**config.mk**
```make
export PLATFORM = ihp-sg13g2
export DESIGN_NAME = pipeline_hazard_controller_flat
export DESIGN_NICKNAME = d
export VERILOG_FILES = /design/src/rtl/pipeline_hazard_controller_pkg.sv /design/src/rtl/pipeline_hazard_controller_if.sv /design/src/rtl/pipeline_hazard_controller_load_use_detector.sv /design/src/rtl/pipeline_hazard_controller.sv /design/src/flat_wrapper.sv
export SDC_FILE = /design/constraint.sdc
export NUM_CORES = 1
export LEC_CHECK = 0
export ABC_AREA = 1
export BUFFER_PORTS_ARGS = -buffer_cell sg13g2_buf_2
export CAP_MARGIN = 5
export CORE_AREA = 18 18 81 84
export DETAILED_ROUTE_END_ITERATION = 7
export DIE_AREA = 0 0 99 102
export PLACE_DENSITY = 0.5
export SYNTH_ARGS = -nofsm -noshare
export SYNTH_HDL_FRONTEND = slang
export SYNTH_SLANG_ARGS = --single-unit
```
**constraint.sdc**
```tcl
create_clock -name clk -period 1.5 [get_ports clk]
set_clock_uncertainty 0.15 [all_clocks]
set_input_delay 0.075 -clock clk [delete_from_list [all_inputs] [get_ports clk]]
set_output_delay 0.075 -clock clk [all_outputs]
set_load 0.02 [all_outputs]
```
**src/rtl/pipeline_hazard_controller_pkg.sv**
```systemverilog
// Shared definitions for the pipeline hazard controller: FSM state
// encodings, default drain length and the NOP instruction word.
// Optional statistics counters are enabled with HAZARD_STATS_EN.
package pipeline_hazard_controller_pkg;

    typedef enum logic [1:0] {
        RUN    = 2'd0,
        DRAIN  = 2'd1,
        HALTED = 2'd2
    } hz_state_t;

    // Enabled cycles needed to retire the instructions already past ID (EX, MEM, WB).
    localparam int DEFAULT_DRAIN_CYCLES = 3;

    // The all-zero word (sll $0,$0,0) is what a flushed IF/ID register holds.
    localparam logic [31:0] NOP_INSTR = 32'h0000_0000;

endpackage

```
**src/rtl/pipeline_hazard_controller_if.sv**
```systemverilog
// Hazard-controller bus: hazard inputs from the pipeline (master side)
// and the stall/flush/enable controls back to it (slave is the controller).
// Plain level signals, no handshake: every value is sampled on the rising
// clock edge, and every control output applies to the cycle it is asserted in.
// The statistics ports exist only when HAZARD_STATS_EN is defined.
interface pipeline_hazard_controller_if
`ifdef HAZARD_STATS_EN
    #(parameter int NB = 5, parameter int CNT_W = 32);
`else
    #(parameter int NB = 5);
`endif
    import pipeline_hazard_controller_pkg::*;

    logic          mem_read_2_3;
    logic [NB-1:0] rt_2_3;
    logic [NB-1:0] rs_1_2;
    logic [NB-1:0] rt_1_2;
    logic          uses_rt_1_2;
    logic          halt_1_2;
    logic          branch_taken;
    logic          step_mode;
    logic          step_pulse;

    logic          pc_write;
    logic          write_1_2;
    logic          flush_1_2;
    logic          flush_2_3;
    logic          enable_pipe;
    logic          halted;
    hz_state_t     state;        // debug view of the controller FSM
`ifdef HAZARD_STATS_EN
    logic [CNT_W-1:0] stall_count;
    logic [CNT_W-1:0] flush_count;
    logic [CNT_W-1:0] cycle_count;
`endif

    modport master (
        output mem_read_2_3, rt_2_3, rs_1_2, rt_1_2, uses_rt_1_2, halt_1_2,
        output branch_taken, step_mode, step_pulse,
`ifdef HAZARD_STATS_EN
        input  stall_count, flush_count, cycle_count,
`endif
        input  pc_write, write_1_2, flush_1_2, flush_2_3, enable_pipe, halted, state
    );

    modport slave (
        input  mem_read_2_3, rt_2_3, rs_1_2, rt_1_2, uses_rt_1_2, halt_1_2,
        input  branch_taken, step_mode, step_pulse,
`ifdef HAZARD_STATS_EN
        output stall_count, flush_count, cycle_count,
`endif
        output pc_write, write_1_2, flush_1_2, flush_2_3, enable_pipe, halted, state
    );

endinterface

```
**src/rtl/pipeline_hazard_controller_load_use_detector.sv**
```systemverilog
// Load-use detector: flags an IF/ID instruction that reads the register a
// load in ID/EX is about to write. $0 never creates a dependency.
module load_use_detector #(
    parameter int NB = 5
) (
    input  logic          mem_read_2_3,
    input  logic [NB-1:0] rt_2_3,
    input  logic [NB-1:0] rs_1_2,
    input  logic [NB-1:0] rt_1_2,
    input  logic          uses_rt_1_2,
    output logic          lu
);

    // rt only matters when the IF/ID instruction actually reads it as a source.
    always_comb begin
        lu = mem_read_2_3 && (rt_2_3 != '0) &&
             ((rt_2_3 == rs_1_2) || (uses_rt_1_2 && (rt_2_3 == rt_1_2)));
    end

endmodule

```
**src/rtl/pipeline_hazard_controller.sv**
```systemverilog
// Pipeline hazard controller for the 5-stage MIPS pipeline: load-use
// stall, taken-branch flush, debug single-step gating and HALT drain.
// Defining HAZARD_STATS_EN adds saturating stall/flush/cycle counters.
module pipeline_hazard_controller
    import pipeline_hazard_controller_pkg::*;
#(
    parameter int len          = 32,
    parameter int NB           = $clog2(len),
    parameter int DRAIN_CYCLES = DEFAULT_DRAIN_CYCLES
`ifdef HAZARD_STATS_EN
    ,
    parameter int CNT_W        = 32
`endif
) (
    input  logic clk,
    input  logic reset,
    pipeline_hazard_controller_if.slave hz
);

    localparam int CW = $clog2(DRAIN_CYCLES + 1);

    hz_state_t     state;
    logic [CW-1:0] drain_cnt;
    logic          adv;
    logic          lu;
    logic          stall_now;
    logic          flush_now;

    load_use_detector #(.NB(NB)) u_lu (
        .mem_read_2_3 (hz.mem_read_2_3),
        .rt_2_3       (hz.rt_2_3),
        .rs_1_2       (hz.rs_1_2),
        .rt_1_2       (hz.rt_1_2),
        .uses_rt_1_2  (hz.uses_rt_1_2),
        .lu           (lu)
    );

    // Control outputs decoded from current state and this cycle's hazard inputs.
    always_comb begin
        adv          = (state != HALTED) && (!hz.step_mode || hz.step_pulse);
        hz.pc_write    = 1'b0;
        hz.write_1_2   = 1'b0;
        hz.flush_1_2   = 1'b0;
        hz.flush_2_3   = 1'b0;
        hz.enable_pipe = 1'b0;
        hz.halted      = 1'b0;
        stall_now    = 1'b0;
        flush_now    = 1'b0;
        if (reset) begin
            // Hold the front end cleared until reset releases.
            hz.flush_1_2 = 1'b1;
            hz.flush_2_3 = 1'b1;
        end else if (state == HALTED) begin
            hz.halted = 1'b1;
        end else if (adv) begin
            hz.enable_pipe = 1'b1;
            if (state == RUN) begin
                if (hz.branch_taken) begin
                    // Taken branch wins: anything in IF/ID (even HALT) is wrong-path.
                    hz.pc_write  = 1'b1;
                    hz.write_1_2 = 1'b1;
                    hz.flush_1_2 = 1'b1;
                    hz.flush_2_3 = 1'b1;
                    flush_now    = 1'b1;
                end else if (hz.halt_1_2 || lu) begin
                    // HALT freezes fetch like a stall; it masks any load-use hazard.
                    hz.flush_2_3 = 1'b1;
                    stall_now    = !hz.halt_1_2;
                end else begin
                    hz.pc_write  = 1'b1;
                    hz.write_1_2 = 1'b1;
                end
            end else begin
                // DRAIN: retire older instructions, feed bubbles behind them.
                hz.flush_2_3 = 1'b1;
            end
        end
    end

    // FSM and drain counter; both hold on any cycle the pipeline does not advance.
    always_ff @(posedge clk) begin
        if (reset) begin
            state     <= RUN;
            drain_cnt <= '0;
        end else if (adv) begin
            case (state)
                RUN: begin
                    if (!hz.branch_taken && hz.halt_1_2) begin
                        state     <= DRAIN;
                        drain_cnt <= CW'(DRAIN_CYCLES - 1);
                    end
                end
                DRAIN: begin
                    if (drain_cnt == '0) begin
                        state <= HALTED;
                    end else begin
                        drain_cnt <= drain_cnt - 1'b1;
                    end
                end
                default: state <= state;
            endcase
        end
    end

    assign hz.state = state;

`ifdef HAZARD_STATS_EN
    logic [CNT_W-1:0] stall_cnt;
    logic [CNT_W-1:0] flush_cnt;
    logic [CNT_W-1:0] cycle_cnt;

    // Saturating event counters for stalls, branch flushes and enabled cycles.
    always_ff @(posedge clk) begin
        if (reset) begin
            stall_cnt <= '0;
            flush_cnt <= '0;
            cycle_cnt <= '0;
        end else begin
            if (stall_now && (stall_cnt != '1)) stall_cnt <= stall_cnt + 1'b1;
            if (flush_now && (flush_cnt != '1)) flush_cnt <= flush_cnt + 1'b1;
            if (adv && (cycle_cnt != '1))       cycle_cnt <= cycle_cnt + 1'b1;
        end
    end

    assign hz.stall_count = stall_cnt;
    assign hz.flush_count = flush_cnt;
    assign hz.cycle_count = cycle_cnt;
`endif

endmodule

```
**src/flat_wrapper.sv**
```systemverilog
// flat-port wrapper written by rule: the top's interface ports become plain ports
module pipeline_hazard_controller_flat import pipeline_hazard_controller_pkg::*;
#(
    parameter int len          = 32,
    parameter int NB           = $clog2(len),
    parameter int DRAIN_CYCLES = DEFAULT_DRAIN_CYCLES

)
  (clk, reset, hz_mem_read_2_3, hz_rt_2_3, hz_rs_1_2, hz_rt_1_2, hz_uses_rt_1_2, hz_halt_1_2, hz_branch_taken, hz_step_mode, hz_step_pulse, hz_pc_write, hz_write_1_2, hz_flush_1_2, hz_flush_2_3, hz_enable_pipe, hz_halted, hz_state);
  pipeline_hazard_controller_if #(.NB(NB)) hz_i ();
  input  logic clk;
  input  logic reset;
  input wire logic [$bits(hz_i.mem_read_2_3)-1:0] hz_mem_read_2_3;
  input wire logic [$bits(hz_i.rt_2_3)-1:0] hz_rt_2_3;
  input wire logic [$bits(hz_i.rs_1_2)-1:0] hz_rs_1_2;
  input wire logic [$bits(hz_i.rt_1_2)-1:0] hz_rt_1_2;
  input wire logic [$bits(hz_i.uses_rt_1_2)-1:0] hz_uses_rt_1_2;
  input wire logic [$bits(hz_i.halt_1_2)-1:0] hz_halt_1_2;
  input wire logic [$bits(hz_i.branch_taken)-1:0] hz_branch_taken;
  input wire logic [$bits(hz_i.step_mode)-1:0] hz_step_mode;
  input wire logic [$bits(hz_i.step_pulse)-1:0] hz_step_pulse;
  output wire logic [$bits(hz_i.pc_write)-1:0] hz_pc_write;
  output wire logic [$bits(hz_i.write_1_2)-1:0] hz_write_1_2;
  output wire logic [$bits(hz_i.flush_1_2)-1:0] hz_flush_1_2;
  output wire logic [$bits(hz_i.flush_2_3)-1:0] hz_flush_2_3;
  output wire logic [$bits(hz_i.enable_pipe)-1:0] hz_enable_pipe;
  output wire logic [$bits(hz_i.halted)-1:0] hz_halted;
  output wire logic [$bits(hz_i.state)-1:0] hz_state;
  assign hz_i.mem_read_2_3 = hz_mem_read_2_3;
  assign hz_i.rt_2_3 = hz_rt_2_3;
  assign hz_i.rs_1_2 = hz_rs_1_2;
  assign hz_i.rt_1_2 = hz_rt_1_2;
  assign hz_i.uses_rt_1_2 = hz_uses_rt_1_2;
  assign hz_i.halt_1_2 = hz_halt_1_2;
  assign hz_i.branch_taken = hz_branch_taken;
  assign hz_i.step_mode = hz_step_mode;
  assign hz_i.step_pulse = hz_step_pulse;
  assign hz_pc_write = hz_i.pc_write;
  assign hz_write_1_2 = hz_i.write_1_2;
  assign hz_flush_1_2 = hz_i.flush_1_2;
  assign hz_flush_2_3 = hz_i.flush_2_3;
  assign hz_enable_pipe = hz_i.enable_pipe;
  assign hz_halted = hz_i.halted;
  assign hz_state = hz_i.state;
  pipeline_hazard_controller #(.len(len), .NB(NB), .DRAIN_CYCLES(DRAIN_CYCLES)) u_core (.clk(clk), .reset(reset), .hz(hz_i));
endmodule
```
# Word level (Yosys, flattened, before mapping)
# Cells that the tools add are included.
[op_classes] add_sub_neg=1 n_eq_ne=8 mux=28 n_reduce_logical=16
[ops] operator="$mux 1" n=22
[ops] operator="$eq 5x5->1" n=2
[ops] operator="$mux 2" n=4
[ops] operator="$pmux 2 s2" n=2
[ops] operator="$reduce_and 4->1" n=2
[ops] operator="$ne 2x2->1 const B" n=3
[ops] operator="$logic_and 1x1->1" n=5
[ops] operator="$reduce_bool 5->1" n=1
[ops] operator="$logic_not 2->1" n=2
[ops] operator="$logic_or 1x1->1" n=3
[ops] operator="$eq 2x1->1 const B" n=1
[ops] operator="$eq 2x2->1 const B" n=1
[ops] operator="$logic_not 1->1" n=2
[ops] operator="$ne 2x1->1 const B" n=1
[ops] operator="$reduce_bool 2->1" n=1
[ops] operator="$sub 2x1->2 const B" n=1
[totals] register_bits=4 inputBits=23 output_inout_bits=8 word_cells=55

# Logic depth before layout (Yosys ltp)
# Gate-level depths: netlist of run 1.
[logic_depth] word_depth=11 depth_mapped=10 ltp_nobuf=10

# Modules after synthesis
# From an unflattened synthesis of run 1, not the netlist that was laid out.
[unflattened] hier_cells=81 hier_area_um2=876.4
[by_module_without_submodules] module="pipeline_hazard_controller" n_inst=1 cells_each=47 area_each_um2=562.5 seq_area_each_um2=196.0
[by_module_without_submodules] module="load_use_detector" n_inst=1 cells_each=34 area_each_um2=313.9 seq_area_each_um2=0.0

# Worst setup path before layout of run 1
# Ideal clock, no wire load.
[synth_path] path_type="register to register" from="register u_core.state[1], in the netlist u_core.hz.state[1]" to="register u_core.state[0], in the netlist u_core.hz.state[0]" setup_time_ns=0.122 arrival_time_ns=0.800 required_ns=1.228 slack_ns=0.428 path_stages_with_launch=7 path_buffers=0 period_less_slack_ns=1.072 path_cell_list="dfrbpq_1 -> inv_2 -> nand3_1 -> nand3_1 -> a21oi_2 -> nand2b_1 -> a21oi_2"
[synth_between] elab_chain_len=3 word_cells_on_any_way=9 cone_classes="4 x eq/ne; 1 x mux; 4 x reduce/logical"
[synth_rtl] item="start, declared" line="pipeline_hazard_controller.sv:22" rtl="hz_state_t state;"
[synth_rtl] item="start signal, assigned" line="pipeline_hazard_controller.sv:100" rtl="default: state <= state;"
[synth_rtl] item="$eq 2x1->1, or another cell as far along" line="pipeline_hazard_controller.sv:86" rtl="case (state)"
[synth_rtl] item="$ne 2x1->1 (no source line), or another cell as far along"
[synth_rtl] item="$reduce_and 4->1 (no source line)"
# Several ways; a longest one is shown, not always the timed one.
# A chain may end at the register's enable or synchronous reset.

# Final worst setup path of run 1
[layout_path] from="input port reset" to="output port hz_pc_write"
[layout_between] elab_chain_len=1
[layout_rtl] item="start, declared" line="flat_wrapper.sv:12" rtl="input logic reset;"
[layout_rtl] item="$mux 1" line="pipeline_hazard_controller.sv:49" rtl="if (reset) begin"
[layout_rtl] item="end, declared" line="flat_wrapper.sv:22" rtl="output wire logic [$bits(hz_i.pc_write)-1:0] hz_pc_write;"
# Every way passes these cells.

==> flow_summary.ini, run 1 <==
[place]
dp.cells = 100
dpl_cell_area_um2 = 1070
dp_slack_ns = 0.395
gp_congestion = 0.474
dp_hpwl_um = 1800
portBuffers = 30

[job]
cap_violations = 0

[clocking]
insertion_delay_ns = 0.14
htree_num_levels = 1
clkTransAtPathRegs_ns = 0.03
cts_resized = 0
cts_setup_buffers = 0
numCtsBuffers = 3
cts_root_buf = buf_2
cts.sinks = 4
cts_tree = built
clock_path_buffers = 2

[critical_path]
critPathLaunchType = input pin
endpoint_kind = output port
arrival_ns = 0.90
crit_fanout = 6
required_ns = 1.27
cp-startpoint = reset
reg2reg_from = u_core.hz.state[0]
crit_type = in -> out

[synth]
ys.flop_type = dfrbpq_1
avgSynthCellArea_um2 = 11.4
yosys_warnings = 1
synthSimpleGateAreaFrac = 0.385
synthXorXnorAreaFrac = 0.149
synthDistinctLibCells = 21
netlist_instances = 68
yosys-top-cells-area = dfrbpq_1 25%, nand2_1 15%, xnor2_1 13%, a21oi_1 5.8%, nand2b_1 5.8%
synth_top_area_share = 0.252
synth_comb_area_leader = simple AND/OR/NAND/NOR gates
ys_ff_latch = 4
syn_area_um2 = 778
muxShareOfSynthArea = 0
yosysMostFrequentCell = nand2_1
synth-compound-area-share = 0.131
synth_common_cells = 16 x nand2_1, 7 x xnor2_1, 6 x inv_1
synth_top_area_cell = dfrbpq_1
ys_seq_area_frac = 0.252

[cells_and_area]
layout.nets = 129
layout-drive-gt1-share = 0.375
fillers = 298
final_area_um2 = 1110
finalNonFillerCells = 104
diodes = 0
final_util = 0.276
multi_input_area_um2 = 517
final-seq-area_um2 = 196
syn_to_final_growth_pct = 42.4

[die]
die_x_um = 99
io_pins = 31
nWellTaps = 0
start_util = 0.194
dieHeight_um = 102
coreArea_um2 = 4010
fp-row-count = 17
die_area_um2 = 10100

[global_routing]
grt_util_metal2 = 0.0578
grt_pass1_vias = 537
grt_use_total = 0.0277
gr-usage-metal4 = 0
grt_max_degree = 7
overflow = 0
grt_pass1_wl_um = 3120
grt_use_metal3 = 0.0531
grt-busiest-layer = Metal2
antenna_found_initial = 0

[sta]
worstMarginPinSlew_ns = 0.179
hold_viol_final = 0
whs_ns = 0.158
fmax_mhz = 887
fin_crit_sh = 0.752
slew_viol_final = 0
slew_headroom = 0.929
rsz0062_at_grt = false
drv_fanout = 0
setup_violations = 0
fin_crit_ns = 1.13
tns_ns = 0
worst_slack_ns = 0.373

[routing]
drtAntennaViolNets = 0
dr.pass1.iters = 4
routed_wl_um = 2020
wl_per_cell_um = 19.4
drt_iter0_markers = 17
viasPerCell = 4.85
drt_drc_violations_left = 0
vias = 504

[min_path]
hold_class = reg -> reg
min_from = u_core.drain_cnt[1]

[power_and_ir_drop]
ir_drop_mv = 2.55
power.total_mw = 0.356
power_density_nw_per_um2 = 321
p_leak_nw = 183

[outcome]
outcome = complete, no violations
power breakdown:
group | internal, mW | switching, mW
registers | 0.161 | 0.00901
logic | 0.0562 | 0.0605
clock network | 0.0391 | 0.0302
cells in the final DEF, fill, tap and decap left out, types with 2 or more instances in the layout:
cell      synthesis  routed
nand2b_1          5       5
o21ai_1           3       3
nor3_1            2       2
nand2_1          16      16
inv_1             6       6
dfrbpq_1          4       4
a21oi_2           2       2
xnor2_1           7       7
nand3_1           3       3
a21oi_1           5       5
buf_2             0      33
tiehi             1       4
nor2_1            5       5
cell type report:
type | instances | area share
Clock buffer | 3 | 0.0245
Inverter | 8 | 0.0458
Tie cell | 4 | 0.0262
Sequential cell | 4 | 0.177
Timing Repair Buffer | 31 | 0.260
Multi-Input combinational cell | 54 | 0.466
layer usage:
metal	up-vias	wire, um
Metal4	0	0
Metal1	284	-
Metal2	220	952
Metal5	-	0
Metal3	0	1070
critical path, cell delays in order:
cell and delay (ns):
dlygate4sd3_1 0.36, buf_2 0.11, inv_1 0.07, nand2_1 0.08
a21oi_1 0.10, buf_2 0.13
final timing paths:
check,end,slack (ns),cells after the start
max,hz_pc_write,0.37,6
min,u_core.drain_cnt[1],0.16,2
max reg2reg,u_core.hz.state[0],0.39,6
min reg2reg,u_core.drain_cnt[1],0.16,2
what timing repair did:
item | CTS | global route
hold buffers | 1 | 0
setup endpoints to repair | 0 | 0
endpoints found under the hold margin | 4 | 0
registers in the layout (all words and copies together) (netlist names):
register and flops:
u_core.hz.state 2, u_core.drain_cnt 2
cell families (layout without fill, tap and decap cells):
logic type                count (synthesis)  count (layout)
and+or+nand+nor                          36              36
xor gates and xnor gates                  8               8
buffers and inverters                     9              42
AOI/OAI and AO/OA                        10              10
DFF                                       4               4
other                                     1               4
No activity file was read; power rests on OpenSTA's default activity.
==> run 2: changes to the inputs <==
Settings changed: ABC_AREA 1 to 0.
Clock period 1.5 ns to 1 ns, I/O delays scaled along.
==> flow_summary.ini, run 2 <==
[global_routing]
grt-busiest-layer = Metal2
antenna_found_initial = 0
grt_max_degree = 7
grt_pass1_wl_um = 3350
gr-usage-metal4 = 0
overflow = 0
grt_pass1_vias = 524
grt_use_metal3 = 0.0412
grt_use_total = 0.0308
grt_util_metal2 = 0.0865

[sta]
slew_headroom = 0.938
worst_slack_ns = -0.00250
tns_ns = -0.00250
hold_viol_final = 0
fin_crit_sh = 1.00
worstMarginPinSlew_ns = 0.154
whs_ns = 0.0146
setup_violations = 1
rsz0062_at_grt = true
slew_viol_final = 0
fmax_mhz = 998
drv_fanout = 0
fin_crit_ns = 1.00

[synth]
netlist_instances = 56
synth_top_area_cell = dfrbpq_1
syn_area_um2 = 713
yosysMostFrequentCell = xor2_1
synth_top_area_share = 0.275
yosys_warnings = 1
synth_common_cells = 9 x xor2_1, 6 x nor2_1
ys_seq_area_frac = 0.275
avgSynthCellArea_um2 = 12.7
yosys-top-cells-area = dfrbpq_1 27%, xor2_1 18%, nor2_1 6.1%, a21oi_1 5.1%, nand2b_1 5.1%
ys.flop_type = dfrbpq_1
ys_ff_latch = 4
synthDistinctLibCells = 21

[critical_path]
cp.depth = 5
crit_path_end = hz_flush_2_3
slowest_stage = dfrbpq_2
reg2reg_from = u_core.hz.state[0]
arrival_ns = 0.80
path_buf_inv = 2
ff2ff_setup_slack_ns = 0.02
crit_type = reg -> out
path_delay_family = flip-flops
reg2reg_depth = 6
cp-startpoint = u_core.hz.state[0]
slowest_delay_ns = 0.20
path_cells = buf_8 -> nor4_2 -> o21ai_1 -> a21o_1 -> buf_8
critPathLaunchType = flip-flop
r2r-end = u_core.drain_cnt[1]
critPathMostFrequentCell = buf_8
required_ns = 0.80
crit_fanout = 3
endpoint_kind = output port

[die]
coreArea_um2 = 4010
fp-row-count = 17
die_x_um = 99
dieHeight_um = 102
io_pins = 31
start_util = 0.178
nWellTaps = 0
die_area_um2 = 10100

[clocking]
insertion_delay_ns = 0.14
clock_path_buffers = 2
numCtsBuffers = 3
htree_num_levels = 1
clkTransAtPathRegs_ns = 0.03
cts_root_buf = buf_2
cts_tree = built
cts.sinks = 4

[cells_and_area]
finalNonFillerCells = 103
final_area_um2 = 1290
multi_input_area_um2 = 532
largest_registers = u_core.drain_cnt: 2 flops, u_core.hz.state: 2 flops
fillers = 290
final-seq-area_um2 = 200
final_common_cell = buf_2
diodes = 0
layout-drive-gt1-share = 0.466
layout_common_cells = 28 x buf_2, 9 x xor2_1, 9 x buf_1
final_util = 0.322
syn_to_final_growth_pct = 80.9
layout.nets = 127

[routing]
drtAntennaViolNets = 0
drt_iter0_markers = 36
wl_per_cell_um = 21.9
dr.pass1.iters = 4
vias = 499
routed_wl_um = 2250
drt_drc_violations_left = 0
viasPerCell = 4.84

[place]
dp_hpwl_um = 1830
gp_congestion = 0.470
dpl_cell_area_um2 = 1040
dp.cells = 92
portBuffers = 30
dp_slack_ns = -0.0421

[power_and_ir_drop]
power.total_mw = 0.586
p_leak_nw = 176
ir_drop_mv = 1.32
power_density_nw_per_um2 = 454

[outcome]
outcome = finished, violations left
violations = setup timing

[min_path]
hold_class = in -> reg

[job]
cap_violations = 0
run 2: power breakdown:
group | total, mW | switching [mW] | internal [mW]
combinational | 0.227 | 0.0996 | 0.128
clock | 0.113 | 0.0434 | 0.0698
sequential | 0.245 | 0.00955 | 0.236
run 2: layout make-up:
cell class / count / share of cell area
inverters: 4 / 0.0225
repair buffers: 41 / 0.361
flip-flops and latches: 4 / 0.155
clock buffers: 4 / 0.0267
multi-input cells: 46 / 0.412
tie cells: 4 / 0.0225
run 2: repair_timing:
action                                  4_1_cts  5_1_grt
hold buffers                                  1        0
setup buffers                                 4        2
resized for setup                            13        6
endpoints found under the setup margin        3        8
pin swaps                                    10        7
hold endpoints to repair                      3        0
cloned                                        0        0
run 2: kinds of logic (layout without fill, tap and decap cells):
kind of cell	count (synthesis)	after routing	share of synthesized area
AND/OR/NAND/NOR	24	24	0.298
AO/OA/AOI/OAI	12	12	0.170
XOR/XNOR	10	10	0.204
buffers and inverters	5	49	0.0433
flip-flops	4	4	0.275
other	1	4	0.0102
run 2: worst min path at each step:
| stage | slack (ns) | end | startpoint | depth (start not counted) |
|---|---|---|---|---|
| final | 0.01 | u_core.hz.state[0] | reset | 4 |
| after global routing | 0.04 | u_core.hz.state[0] | reset | 4 |
| after CTS | 0.01 | u_core.hz.state[0] | reset | 4 |
| after detailed placement | 0.07 | u_core.drain_cnt[0] | reset | 2 |
| after global placement | 0.07 | u_core.drain_cnt[0] | reset | 2 |
| after floorplan | -0.05 | u_core.drain_cnt[0] | reset | 1 |
run 2: routing by layer:
metal / wire length, um / up-vias
Metal1: - / 284
Metal2: 1440 / 207
Metal3: 775 / 8
Metal4: 33 / 0
Metal5: 0 / -
run 2: worst min-delay path: cells and delay by family:
family | cells | cell delay, ns
AOI/OAI and AO/OA | 2 | 0.08
buffers and inverters | 2 | 0.13
